## config.mk

```make
export PLATFORM = ihp-sg13g2
export DESIGN_NAME = program_loader
export DESIGN_NICKNAME = d
export VERILOG_FILES = /design/src/rtl/program_loader.sv
export SDC_FILE = /design/constraint.sdc
export NUM_CORES = 1
export LEC_CHECK = 0
export BUFFER_PORTS_ARGS = -buffer_cell sg13g2_buf_2
export CORE_UTILIZATION = 42
export DETAILED_ROUTE_END_ITERATION = 6
export GPL_TIMING_DRIVEN = 1
export HOLD_SLACK_MARGIN = 0.06
export PLACE_DENSITY_LB_ADDON = 0.12
export SYNTH_ARGS = -nofsm -noshare
export SYNTH_HDL_FRONTEND = slang
export SYNTH_SLANG_ARGS = --single-unit
```

## constraint.sdc

```tcl
create_clock -name clk -period 5.03 [get_ports clk]
set_input_delay 0.2515 -clock clk [delete_from_list [all_inputs] [get_ports clk]]
set_output_delay 0.2515 -clock clk [all_outputs]
set_load 0.01 [all_outputs]
```

## src/rtl/program_loader.sv

```systemverilog
// rtl/program_loader.sv - streams a length-prefixed, checksummed image into memory and verifies it by readback
module program_loader #(
    parameter int BASE_ADDR = 0
) (
    input  logic        clk,
    input  logic        rst,
    input  logic        start,
    input  logic        in_valid,
    input  logic [9:0]  in_data,
    output logic        in_ready,
    output logic        m_write,
    output logic [13:0] m_inaddr,
    output logic [9:0]  m_indata,
    output logic        m_read,
    output logic [13:0] m_outaddr,
    input  logic [9:0]  m_outdata,
    output logic        cpu_rst,
    output logic        done,
    output logic        error,
    output logic [9:0]  count
);

    typedef enum logic [2:0] {
        S_IDLE,
        S_LEN,
        S_DATA,
        S_CSUM,
        S_VERIFY,
        S_DONE,
        S_ERROR
    } state_t;

    localparam logic [13:0] BASE = 14'(BASE_ADDR);

    state_t      state;
    logic [9:0]  len_n;
    logic [9:0]  idx;
    logic [9:0]  sum;
    logic [9:0]  csum;
    logic [9:0]  rd_idx;
    logic [9:0]  samp_cnt;
    logic        samp_valid;
    logic [9:0]  rb_sum;

    logic        xfer;
    logic [14:0] len_last;
    logic        len_bad;
    logic [9:0]  rb_next;

    assign in_ready = (state == S_LEN) || (state == S_DATA) || (state == S_CSUM);
    assign xfer     = in_valid && in_ready;

    // One bit wider than the address so an image running past the top of memory is visible.
    assign len_last = {1'b0, BASE} + {5'b0, in_data} - 15'd1;
    assign len_bad  = (in_data == 10'd0) || (len_last > 15'd16383);
    assign rb_next  = rb_sum + m_outdata;

    always_ff @(posedge clk) begin
        if (rst) begin
            state      <= S_IDLE;
            m_write    <= 1'b0;
            m_inaddr   <= '0;
            m_indata   <= '0;
            m_read     <= 1'b0;
            m_outaddr  <= '0;
            cpu_rst    <= 1'b1;
            done       <= 1'b0;
            error      <= 1'b0;
            count      <= '0;
            len_n      <= '0;
            idx        <= '0;
            sum        <= '0;
            csum       <= '0;
            rd_idx     <= '0;
            samp_cnt   <= '0;
            samp_valid <= 1'b0;
            rb_sum     <= '0;
        end else begin
            m_write <= 1'b0;
            m_read  <= 1'b0;
            case (state)
                S_IDLE, S_DONE, S_ERROR: begin
                    if (start) begin
                        state   <= S_LEN;
                        count   <= '0;
                        sum     <= '0;
                        idx     <= '0;
                        done    <= 1'b0;
                        error   <= 1'b0;
                        cpu_rst <= 1'b1;
                    end
                end
                S_LEN: begin
                    if (xfer) begin
                        if (len_bad) begin
                            state   <= S_ERROR;
                            error   <= 1'b1;
                            cpu_rst <= 1'b1;
                        end else begin
                            len_n <= in_data;
                            state <= S_DATA;
                        end
                    end
                end
                S_DATA: begin
                    if (xfer) begin
                        m_write  <= 1'b1;
                        m_inaddr <= BASE + {4'b0, idx};
                        m_indata <= in_data;
                        count    <= count + 10'd1;
                        sum      <= sum + in_data;
                        idx      <= idx + 10'd1;
                        if (idx == len_n - 10'd1) begin
                            state <= S_CSUM;
                        end
                    end
                end
                S_CSUM: begin
                    if (xfer) begin
                        csum <= in_data;
                        if (in_data != sum) begin
                            state   <= S_ERROR;
                            error   <= 1'b1;
                            cpu_rst <= 1'b1;
                        end else begin
                            // First read goes out on the very first VERIFY cycle.
                            state      <= S_VERIFY;
                            m_read     <= 1'b1;
                            m_outaddr  <= BASE;
                            rd_idx     <= 10'd1;
                            samp_cnt   <= '0;
                            samp_valid <= 1'b0;
                            rb_sum     <= '0;
                        end
                    end
                end
                S_VERIFY: begin
                    // Read data lags the strobe by one cycle, so the sample qualifier is the delayed strobe.
                    samp_valid <= m_read;
                    if (rd_idx != len_n) begin
                        m_read    <= 1'b1;
                        m_outaddr <= BASE + {4'b0, rd_idx};
                        rd_idx    <= rd_idx + 10'd1;
                    end
                    if (samp_valid) begin
                        rb_sum   <= rb_next;
                        samp_cnt <= samp_cnt + 10'd1;
                        if (samp_cnt == len_n - 10'd1) begin
                            if (rb_next == csum) begin
                                state   <= S_DONE;
                                done    <= 1'b1;
                                cpu_rst <= 1'b0;
                            end else begin
                                state   <= S_ERROR;
                                error   <= 1'b1;
                                cpu_rst <= 1'b1;
                            end
                        end
                    end
                end
                default: begin
                    state <= S_IDLE;
                end
            endcase
        end
    end

endmodule

```

Word level (Yosys, flattened, before mapping)
Cells that the tools add are included.
{"block": "word_totals", "latchBits": 0, "rom_bits": 0, "reg_bits": 123, "mem_count": 0, "ramBits": 0, "out_inout_bits": 54}
{"block": "op_classes", "n_reduce_logical": 23, "muxes": 58, "shifts": 0, "n_lt_le_gt_ge": 1, "mul": 0, "n_div": 0, "bitwise_logic": 2, "n_eq_ne": 24, "addsub": 8}
{"cell": "$pmux W10 S2", "count": 6}
{"cell": "$mux W10", "count": 11}
{"cell": "$mux W14", "count": 3}
{"cell": "$add A10 B1 Y10 const B", "count": 4}
{"cell": "$eq A10 B10 Y1", "count": 3}
{"cell": "$pmux W14 S2", "count": 1}
{"cell": "$mux W3", "count": 8}
{"cell": "$ne A2 B2 Y1 const B", "count": 11}
{"cell": "$mux W1", "count": 21}
{"cell": "$add A10 B10 Y10", "count": 2}
{"cell": "$ne A10 B10 Y1", "count": 2}
{"cell": "$gt A15 B14 Y1 const B", "count": 1}
{"cell": "$pmux W3 S5", "count": 1}
{"cell": "$sub A10 B1 Y11 const B", "count": 1}
{"cell": "$logic_not A10 Y1", "count": 1}
{"cell": "$sub A10 B1 Y10 const B", "count": 1}
{"cell": "$eq A3 B3 Y1 const B", "count": 3}
{"cell": "$reduce_and A3 Y1", "count": 3}
{"cell": "$reduce_and A9 Y1", "count": 1}
{"cell": "$pmux W1 S4", "count": 2}
{"cell": "$reduce_and A4 Y1", "count": 2}
{"cell": "$reduce_and A8 Y1", "count": 1}
{"cell": "$reduce_and A7 Y1", "count": 1}
{"cell": "$eq A3 B2 Y1 const B", "count": 2}
{"cell": "other kinds (14)", "count": 24}

Longest topological paths before layout
Gate-level depths: netlist of run 1.
{"block": "logic_depth", "word_depth": 6, "ltp_mapped": 13, "depth_no_buf": 10}

Worst setup path before layout of run 1
Ideal clock, no wire load.
{"block": "synth_timing", "path_kind": "input to register", "startpoint": "input port in_data[2]", "endpoint": "register rd_idx[9]", "required_ns": 4.908, "arrival_time_ns": 1.721, "setup_ns": 0.122, "slack_ns": 3.187, "path_stages": 13, "cell_sequence": "buf_4 xor2_1 nor4_1 and4_1 buf_4 a21oi_2 nor2b_2 and4_1 buf_2 and4_1 nand3_1 xor2_1 nor2_1"}
{"block": "synth_via", "elab_chain_len": 3}
{"item": "from (decl)", "line_no": "9", "text": "input logic [9:0] in_data,"}
{"item": "$ne A10 B10 Y1", "line_no": "121", "text": "if (in_data != sum) begin"}
{"item": "$ne A2 B2 Y1 (no line)"}
{"item": "$reduce_and A4 Y1 (no line)"}
{"item": "to (signal assigned)", "line_no": "143", "text": "rd_idx <= rd_idx + 10'd1;"}
{"item": "to (decl)", "line_no": "40", "text": "logic [9:0] rd_idx;"}
No other way between the ends.
A chain may end at the register's enable or synchronous reset.

Final worst setup path of run 1
{"block": "layout_timing", "startpoint": "register len_n[2]", "endpoint": "register state[1]"}
{"block": "layout_via", "elab_chain_len": 4}
{"item": "from (decl)", "line_no": "36", "text": "logic [9:0] len_n;"}
{"item": "from (signal assigned)", "line_no": "100", "text": "len_n <= in_data;"}
{"item": "$sub A10 B1 Y10 (*)", "line_no": "113, 148"}
{"item": "$eq A10 B10 Y1, on equally long branches", "line_no": "113, 148"}
{"item": "$ne A2 B1 Y1 (no line) / $ne A2 B2 Y1 (equally long branches)"}
{"item": "$reduce_and A7 Y1 (no line) (*)"}
{"item": "to (signal assigned)", "line_no": "114", "text": "state <= S_CSUM;"}
{"item": "to (signal assigned)", "line_no": "150", "text": "state <= S_DONE;"}
{"item": "to (signal assigned)", "line_no": "154", "text": "state <= S_ERROR;"}
{"item": "to (decl)", "line_no": "35", "text": "state_t state;"}
Mark *: on every way between the ends. The rest lies on a longest branch, timed or not.

==> results of run 1 <==
layout by cell type, fill, tap and decap left out, types with 3 or more instances in the layout:
cell type	n
dfrbpq_1	119
tiehi	119
nand2_1	118
nor2_1	106
a21oi_1	105
buf_2	69
buf_1	56
xor2_1	55
o21ai_1	45
xnor2_1	43
buf_8	33
nand3_1	30
inv_1	26
and2_1	24
a21o_1	22
nor3_1	19
mux2_1	19
nor4_1	17
buf_16	16
a22oi_1	15
nand3b_1	14
nor2b_1	13
nand2b_1	13
or2_1	10
or3_1	8
tielo	8
nand4_1	7
a221oi_1	7
and3_1	6
and4_1	5
inv_2	3
a21oi_2	3
final cells by class:
| type | count | area share |
|---|---|---|
| clock inverters | 9 | 0.002943 |
| clock buffers | 49 | 0.09036 |
| inverters | 20 | 0.006867 |
| repair buffers | 126 | 0.06300 |
| tie cells | 127 | 0.05537 |
| multi-input cells | 714 | 0.4312 |
| flip-flops and latches | 119 | 0.3502 |
what timing repair did:
action / CTS / global route
setup buffers: 0 / 0
hold buffers: 1 / 0
endpoints found under the hold margin: 1 / 0
registers in the layout, summed over array words and instances (netlist names):
register / count
error: 1
m_write: 1
m_outaddr: 10
done: 1
count: 10
m_read: 1
sum: 10
state: 3
samp_valid: 1
rb_sum: 10
rd_idx: 10
idx: 10
m_indata: 10
cpu_rst: 1
m_inaddr: 10
csum: 10
len_n: 10
samp_cnt: 10
report_power, final:
part	total (uW)	switching [uW]	internal, uW
logic	288	172	116
clock network	1330	384	947
registers	1340	20.1	1320
total	2960	577	2380
logic make-up (layout without fill, tap and decap cells):
kind of cell	after synthesis	in the layout	share of synthesized area
AOI/OAI and AO/OA	197	197	0.1381
DFF	119	119	0.4132
other	2	127	0.001029
xor gates and xnor gates	98	98	0.1008
and+or+nand+nor	400	400	0.2454
buffers and inverters	123	204	0.07703
muxes	19	19	0.02444
final timing paths:
kind | to | slack [ps] | cells past startpoint
min | rb_sum[0] | 110 | 3
min reg2reg | m_outaddr[5] | 290 | 2
max reg2reg | state[1] | 2920 | 10
max | state[1] | 2920 | 10
metal layers:
layer   global-route usage  part of all wire
Metal4                   0             0.020
Metal3              0.1270              0.44
Metal5                   0                 0
Metal2              0.2040              0.54
worst register-to-register path: stages, from the launching register on:
cell and delay (ps):
dfrbpq_1 250, or4_1 310, nor4_2 290, mux2_1 230, nand2b_1 50, nand4_1 150
o21ai_1 130, a22oi_1 100, a21oi_1 200, mux2_1 210, a21oi_1 70
through the flow:
stage               cells  cell area, um2    util
CTS                  1164           16650  0.5016
detailed placement   1105           15080  0.4543
floorplan            1083           15020       -
global placement     1105           15080  0.4543
global route         1164           16650  0.5016
finish               1164           16650  0.5016
==> metrics.csv, run 1 <==
stage;metric;value;unit
synthesis;Yosys top cell area share;0.4132;
finish;fillers;2000;
routing;Vias;6716;
routing;Metal3 Routed Length;12540;um
synthesis;Unique masters post-synth;40;
sta;Tmin final;2111;ps
synthesis;syn_area_per_cell;14.73;um2
sta;Worst Max-Slew Pin Slew;506.2;ps
placed_design;DP Wirelength;21890;um
clock_network;Inserted Clock Buffers;49;
clock_network;CTS tree;built;
routing;WL final;28370;um
sta;setup slack after layout;2919;ps
routing;Metal4 WL post-DR;571;um
sta;setup tns final;0;ps
finish;Multi-input gate area;0.007178;mm2
sta;FMAX;473.7;MHz
sta;Hold Slack;111.7;ps
finish;Layout Nets;1181;
synthesis;top cells by count, synth;dfrbpq_1 (119), nand2_1 (118), nor2_1 (106), a21oi_1 (105), buf_1 (73);
routing;DRC;0;
worst_setup_path;CP arrival;2360;ps
worst_setup_path;crit-path max cell delay;310;ps
synthesis;Seq/Total Area, Yosys;0.4132;
floorplanning;die width;218.3;um
worst_setup_path;worst flop-to-flop path startpoint;len_n[2];
placed_design;RD Place Congestion;0.4988;
outcome;status;finished, violations left;
floorplanning;core area;0.03318;mm2
synthesis;Ys Warns;1;
synthesis;top post-synthesis cells by area;dfrbpq_1 (41%), a21oi_1 (6.8%), nand2_1 (6.1%);
worst_setup_path;Worst EP required;5270;ps
worst_setup_path;crit-path leading delay family;simple AND/OR/NAND/NOR gates;
synthesis;count leader, synth;dfrbpq_1;
clock_network;CTS Sinks;119;
clock_network;CTS resizes;0;
placed_design;DP Worst Slack;2944;ps
floorplanning;die footprint;0.04765;mm2
worst_setup_path;Setup crit start;len_n[2];
routing;DRT iter0 DRCs;362;
finish;share of cells above drive strength 1;0.1143;
min_path;Hold WC Path Type;in -> reg;
global_routing;global route total overflow;0;
floorplanning;Die Ht;218.3;um
global_routing;vias in the first global route;6810;
worst_setup_path;Crit-path slowest cell;or4_1;
routing;Routed Metal2 length;15260;um
outcome;failing checks;max-fanout violations;
worst_setup_path;crit path buf inv count;0;
finish;ANT cells;0;
pwr;leakage power total;1.107;uW
synthesis;synthesis-stage register bit count;119;
clock_network;number of H-tree levels;5;
min_path;worst hold start;m_outdata[0];
pwr;Power Dens Cells;177.6;mW/mm2
placed_design;Port Buffers;69;
clock_network;Worst-Skew Late Latency;370;ps
synthesis;ys flop type;dfrbpq_1;
synthesis;Netlist Area Pre-Place;0.01411;mm2
synthesis;Yosys top cell by area;dfrbpq_1;
worst_setup_path;Setup crit end kind;flop;
worst_setup_path;CP Max Fanout;8;
worst_setup_path;CP Cell Sequence;or4_1 -> nor4_2 -> mux2_1 -> nand2b_1 -> nand4_1 -> o21ai_1 -> a22oi_1 -> a21oi_1 -> mux2_1 -> a21oi_1;
floorplanning;io pins;78;
sta;Worst slew margin;0.7981;
floorplanning;Initial Util;0.4252;
finish;Sequential Area;0.005830;mm2
synthesis;Mapped Cells;958;
finish;Layout area overhead;17.98;%
sta;Final Skew;5.756;ps
routing;Avg WL per Cell;24.37;um
sta;hold violation count in the final report;0;
clock_network;clock slew at reported path FFs;20;ps
global_routing;initial antenna violation count;0;
routing;DR pass1 iterations;4;
floorplanning;num rows;48;
floorplanning;Tap Count;0;
routing;number of nets with antenna violations after routing;0;
sta;final-report setup violation count;0;
pwr;power after layout;2957;uW
pwr;peak supply drop;0.002606;V
global_routing;GRT Overall Usage;0.08073;
sta;period utilization;0.4197;
worst_setup_path;startpoint types;flop;
run;# Max-Cap Violations;0;
sta;max-fanout violation count;1;
sta;Max Slew Vio Count;0;
clock_network;Max clock buf depth;3;
clock_network;clk root buf;buf_8;
worst_setup_path;worst setup path class;reg -> reg;
sta;RSZ-0062 raised after global routing;no;
global_routing;first-pass GRT wire length;44560;um
global_routing;largest net degree at the start of global routing;17;
routing;Vias/cell;5.770;
Note: power is estimated with default switching activity, not from simulation.
==> run 2, diff against run 1 <==
- clock period: 5.03 -> 2 ns (I/O delays scaled with it)
==> run 2 against run 1 <==
Against the previous run:
- the flow still finishes with violations (max-fanout violations)
- critical path depth rose by 2
- non-clock buffer count rose by 48
- sequential power rose to 2.5 times the previous value
- worst setup slack got worse by 2800 ps
- first-iteration DRC count fell by 29%
- final area rose by 2.7%
- via count rose by 1.0%
- core utilization rose by 1.4 points
- global-route usage barely moved
- critical path type unchanged
- largest power group unchanged
- highest routed layer unchanged
==> metrics.csv, run 2 (same netlist as run 1, synthesis figures left out) <==
stage;metric;value;unit
outcome;status;finished, violations left;
outcome;failing checks;max-fanout violations;
finish;Layout Nets;1229;
routing;DRT iter0 DRCs;257;
finish;fin area;0.01710;mm2
global_routing;first-pass GRT wire length;44960;um
min_path;Hold Path Depth;4;
worst_setup_path;startpoint types;flop;
floorplanning;io pins;78;
sta;Max Slew Vio Count;0;
min_path;Hold Crit Endpoint;state[2];
finish;final core area utilization;0.5154;
pwr;leakage power total;1.081;uW
floorplanning;die width;218.3;um
finish;ANT cells;0;
routing;WL final;28700;um
routing;DR pass1 iterations;4;
routing;number of nets with antenna violations after routing;0;
finish;Final Non-Filler Cells;1212;
sta;FMAX;527.7;MHz
placed_design;RD Place Congestion;0.4886;
clock_network;Worst-Skew Late Latency;370;ps
routing;DRC;0;
finish;share of cells above drive strength 1;0.1172;
worst_setup_path;worst setup path class;reg -> reg;
floorplanning;core area;0.03318;mm2
floorplanning;Die Ht;218.3;um
min_path;Hold WC Path Type;in -> reg;
clock_network;Inserted Clock Buffers;49;
worst_setup_path;worst r2r dst;state[0];
floorplanning;Tap Count;0;
clock_network;clk root buf;buf_8;
worst_setup_path;worst flop-to-flop path startpoint;rb_sum[1];
global_routing;vias in the first global route;6972;
global_routing;GRT Overall Usage;0.08083;
worst_setup_path;r2r setup slk;110;ps
sta;Worst Max-Slew Pin Slew;501.4;ps
sta;Final Skew;8.964;ps
placed_design;DP Wirelength;22010;um
floorplanning;die footprint;0.04765;mm2
sta;hold violation count in the final report;0;
worst_setup_path;Reg2Reg Depth;12;
sta;period utilization;0.9474;
worst_setup_path;CP Max Fanout;7;
sta;RSZ-0062 raised after global routing;yes;
placed_design;placed cell area;0.01527;mm2
placed_design;Port Buffers;69;
worst_setup_path;CP arrival;2120;ps
finish;most frequent cells in the layout;tiehi (119), nand2_1 (118), dfrbpq_1 (118), nor2_1 (105), a21oi_1 (104);
pwr;Power Dens Cells;436.4;mW/mm2
routing;Vias/cell;5.599;
placed_design;Placed Cells;1132;
routing;Routed Metal2 length;15120;um
routing;Avg WL per Cell;23.68;um
routing;Metal3 Routed Length;13010;um
floorplanning;Initial Util;0.4252;
clock_network;CTS tree;built;
clock_network;clock slew at reported path FFs;20;ps
sta;Worst slew margin;0.8000;
global_routing;largest net degree at the start of global routing;17;
sta;setup tns final;0;ps
worst_setup_path;Worst EP required;2230;ps
clock_network;Max clock buf depth;3;
sta;Hold Slack;80.50;ps
global_routing;global route total overflow;0;
pwr;peak supply drop;0.009909;V
finish;Layout area overhead;21.22;%
min_path;worst hold start;start;
worst_setup_path;Setup crit end kind;flop;
clock_network;number of H-tree levels;5;
run;# Max-Cap Violations;0;
sta;final-report setup violation count;0;
finish;commonest non-fill, non-tap cell in the layout;tiehi;
sta;max-fanout violation count;1;
sta;Tmin final;1895;ps
clock_network;CTS Sinks;119;
routing;uppermost layer routed;Metal4;
global_routing;initial antenna violation count;0;
floorplanning;num rows;48;
routing;Vias;6786;
routing;Metal4 WL post-DR;568;um
## run 2: changes by cell type in the layout (fill, tap and decap cells not counted)
cell | previous run | this run
nor4_2 | 2 | 4
a21oi_1 | 105 | 104
buf_8 | 33 | 34
nor4_1 | 17 | 15
dlygate4sd3_1 | 1 | 7
nor2_1 | 106 | 105
dfrbpq_2 | 0 | 1
buf_1 | 56 | 94
dfrbpq_1 | 119 | 118
a21oi_2 | 3 | 4
nor2_2 | 0 | 1
buf_2 | 69 | 72
## run 2: worst max-delay path by stage
stage | from | end | slack [ps] | depth (start not counted)
after floorplan | len_n[0] | state[1] | 170 | 12
after global placement | rb_sum[1] | state[0] | 110 | 11
after detailed placement | rb_sum[1] | state[0] | 50 | 11
after CTS | rb_sum[1] | state[0] | 30 | 11
after global routing | rb_sum[1] | state[0] | -40 | 12
final | rb_sum[1] | state[0] | 110 | 12
## run 2: cell type report
type | instances | area [um2]
repair buffers | 174 | 1473
inverters | 20 | 114.3
multi-input cells | 714 | 7209
fillers | 1980 | 16080
clock inverters | 9 | 48.99
clock buffers | 49 | 1504
tie cells | 127 | 921.7
flip-flops and latches | 119 | 5831
## run 2: critical path: stages (launching register included)
cell and delay [ps]:
dfrbpq_2 200, a22oi_1 130, o21ai_1 190, a21o_1 160
a221oi_1 80, buf_2 130, buf_1 90, nor4_2 140
nor4_2 80, or3_2 190, a21oi_2 120, o21ai_1 100
a221oi_1 130
## run 2: per-layer routing
layer   vias up  GRT usage
Metal5        -          0
Metal4        0  0.0005544
Metal3       96     0.1342
Metal2     3024     0.1946
Metal1     3666          -
## run 2: report_power, final
part           internal [uW]  switching (uW)  total (uW)
registers               3310            44.5        3360
logic                    312             447         759
clock network           2380             968        3350
## run 2: through the flow
stage / setup WS (ps) / power (uW)
after detailed placement: 48.91 / 4119
after global placement: 108.2 / 4115
after CTS: 27.47 / 7496
after global routing: -35.13 / 7738
final: 105.1 / 7464
after floorplan: 172.7 / 3951
## run 2: what timing repair did
item                                    in CTS  in global routing
hold buffers                                 7                  0
endpoints found under the setup margin       0                  7
hold endpoints to repair                    10                  0
setup buffers                                0                 15
gates resized for setup                      0                  9
==> run 3, diff against run 2 <==
- CELL_PAD_IN_SITES_DETAIL_PLACEMENT: unset -> 1
- CELL_PAD_IN_SITES_GLOBAL_PLACEMENT: unset -> 1
==> run 3 against run 2 <==
Against the previous run:
- the flow still finishes with violations (max-fanout violations)
- via count up 0.40%
- combinational power rose by 2%
- critical path depth fell by 2
- critical endpoint is now error
==> metrics.csv, run 3 (same netlist as run 1, synthesis figures left out) <==
stage;metric;value;unit
outcome;status;finished, violations left;
outcome;failing checks;max-fanout violations;
worst_setup_path;CP Cell Sequence;or4_1 -> xnor2_1 -> nor4_1 -> a21o_1 -> nand4_1 -> o21ai_1 -> a22oi_1 -> or3_1 -> a21o_1 -> a21oi_1;
worst_setup_path;most prevalent standard cell on the critical path;a21o_1;
sta;final-report setup violation count;0;
sta;Max Slew Vio Count;0;
clock_network;CTS Sinks;119;
finish;Layout area overhead;21.01;%
finish;Sequential Area;0.005831;mm2
floorplanning;core area;0.03318;mm2
worst_setup_path;crit-path leading delay family;simple AND/OR/NAND/NOR gates;
finish;Layout Nets;1226;
clock_network;Max clock buf depth;3;
finish;share of cells above drive strength 1;0.1208;
sta;Final Skew;9.614;ps
sta;Worst slew margin;0.8535;
worst_setup_path;crit path buf inv count;0;
floorplanning;Tap Count;0;
floorplanning;Initial Util;0.4252;
sta;Worst Max-Slew Pin Slew;367.3;ps
sta;max-fanout violation count;1;
worst_setup_path;crit-path max cell delay;310;ps
routing;DR pass1 iterations;4;
global_routing;first-pass GRT wire length;48950;um
placed_design;RD Place Congestion;0.4835;
worst_setup_path;worst setup path class;reg -> reg;
sta;setup slack after layout;136.6;ps
clock_network;clk root buf;buf_8;
routing;number of nets with antenna violations after routing;0;
placed_design;DP Worst Slack;72.54;ps
worst_setup_path;Worst EP required;2240;ps
clock_network;Worst-Skew Late Latency;370;ps
global_routing;initial antenna violation count;0;
pwr;Power Dens Cells;437.4;mW/mm2
finish;fin area;0.01707;mm2
worst_setup_path;Setup crit end kind;flop;
floorplanning;die footprint;0.04765;mm2
routing;DRT iter0 DRCs;262;
finish;ANT cells;0;
global_routing;largest net degree at the start of global routing;17;
global_routing;global route total overflow;0;
sta;hold violation count in the final report;0;
routing;Vias;6813;
worst_setup_path;CP Max Fanout;6;
clock_network;CTS tree;built;
routing;DRC;0;
sta;Tmin final;1863;ps
routing;Avg WL per Cell;25.46;um
pwr;peak supply drop;0.008639;V
worst_setup_path;CP arrival;2100;ps
placed_design;Port Buffers;69;
sta;FMAX;536.7;MHz
sta;period utilization;0.9317;
finish;commonest non-fill, non-tap cell in the layout;tiehi;
run;# Max-Cap Violations;0;
placed_design;placed cell area;0.01528;mm2
clock_network;clock slew at reported path FFs;20;ps
worst_setup_path;Crit-path slowest cell;or4_1;
clock_network;number of H-tree levels;5;
routing;Vias/cell;5.635;
floorplanning;io pins;78;
min_path;Hold WC Path Type;in -> reg;
routing;WL final;30780;um
global_routing;vias in the first global route;7391;
finish;Multi-input gate area;0.007207;mm2
finish;most frequent cells in the layout;tiehi (119), nand2_1 (118), dfrbpq_1 (118), a21oi_1 (104), nor2_1 (103);
worst_setup_path;startpoint types;flop;
clock_network;Inserted Clock Buffers;49;
placed_design;DP Wirelength;23850;um
finish;fillers;2324;
floorplanning;die width;218.3;um
floorplanning;Die Ht;218.3;um
floorplanning;num rows;48;
pwr;leakage power total;0.9804;uW
global_routing;GRT Overall Usage;0.08791;
-- run 3: changes by cell type in the layout (fill, tap and decap cells not counted), sizes merged --
cell / before / now
buf: 216 / 213
-- run 3: final timing paths --
path	from	to	slack, ps	depth (start not counted)
worst max-delay path	len_n[0]	error	140	10
worst max register to register	len_n[0]	error	140	10
worst min register to register	m_outaddr[1]	m_outaddr[1]	290	2
worst min-delay path	m_outdata[7]	rb_sum[7]	90	5
-- run 3: power breakdown --
group	total, uW	switching [uW]	internal, uW
clock	3330	954	2380
combinational	774	462	312
sequential	3360	48.4	3310
total	7470	1460	6000
-- run 3: layout make-up --
cell class | instances | share of cell area
Multi-Input combinational cell | 714 | 0.4221
Tie cell | 127 | 0.05399
Timing Repair Buffer | 171 | 0.08470
Clock buffer | 49 | 0.08810
Sequential cell | 119 | 0.3416
Clock inverter | 9 | 0.002869
Inverter | 20 | 0.006695
-- run 3: per-stage QoR --
stage               utilization  power [uW]  hold WS, ps  std cells  setup TNS [ps]
detailed placement       0.4606        4137        290.0       1132               0
finish                   0.5145        7468        90.58       1209               0
global placement         0.4606        4126        285.9       1132               0
floorplan                     -        3951        223.4       1083               0
global route             0.5145        7749        75.12       1209          -24.51
CTS                      0.5104        7507        70.13       1196               0
-- run 3: repair_timing --
item / in CTS / in global routing
hold endpoints to repair: 6 / 1
setup endpoints to repair: 0 / 8
setup buffers: 0 / 12
hold buffers: 6 / 1
gates resized for setup: 0 / 7
-- run 3: worst reg2reg max path, stage delays in order (launching register included) --
cell	delay, ps
dfrbpq_1	170
or4_1	310
xnor2_1	160
nor4_1	150
a21o_1	120
nand4_1	160
o21ai_1	150
a22oi_1	110
or3_1	210
a21o_1	120
a21oi_1	70
-- run 3: layer usage --
metal,wire length (um),part of all wire,global-route usage
Metal3,13630,0.44,0.1408
Metal5,0,0,0
Metal2,16920,0.55,0.2190
Metal4,236,0.0077,0
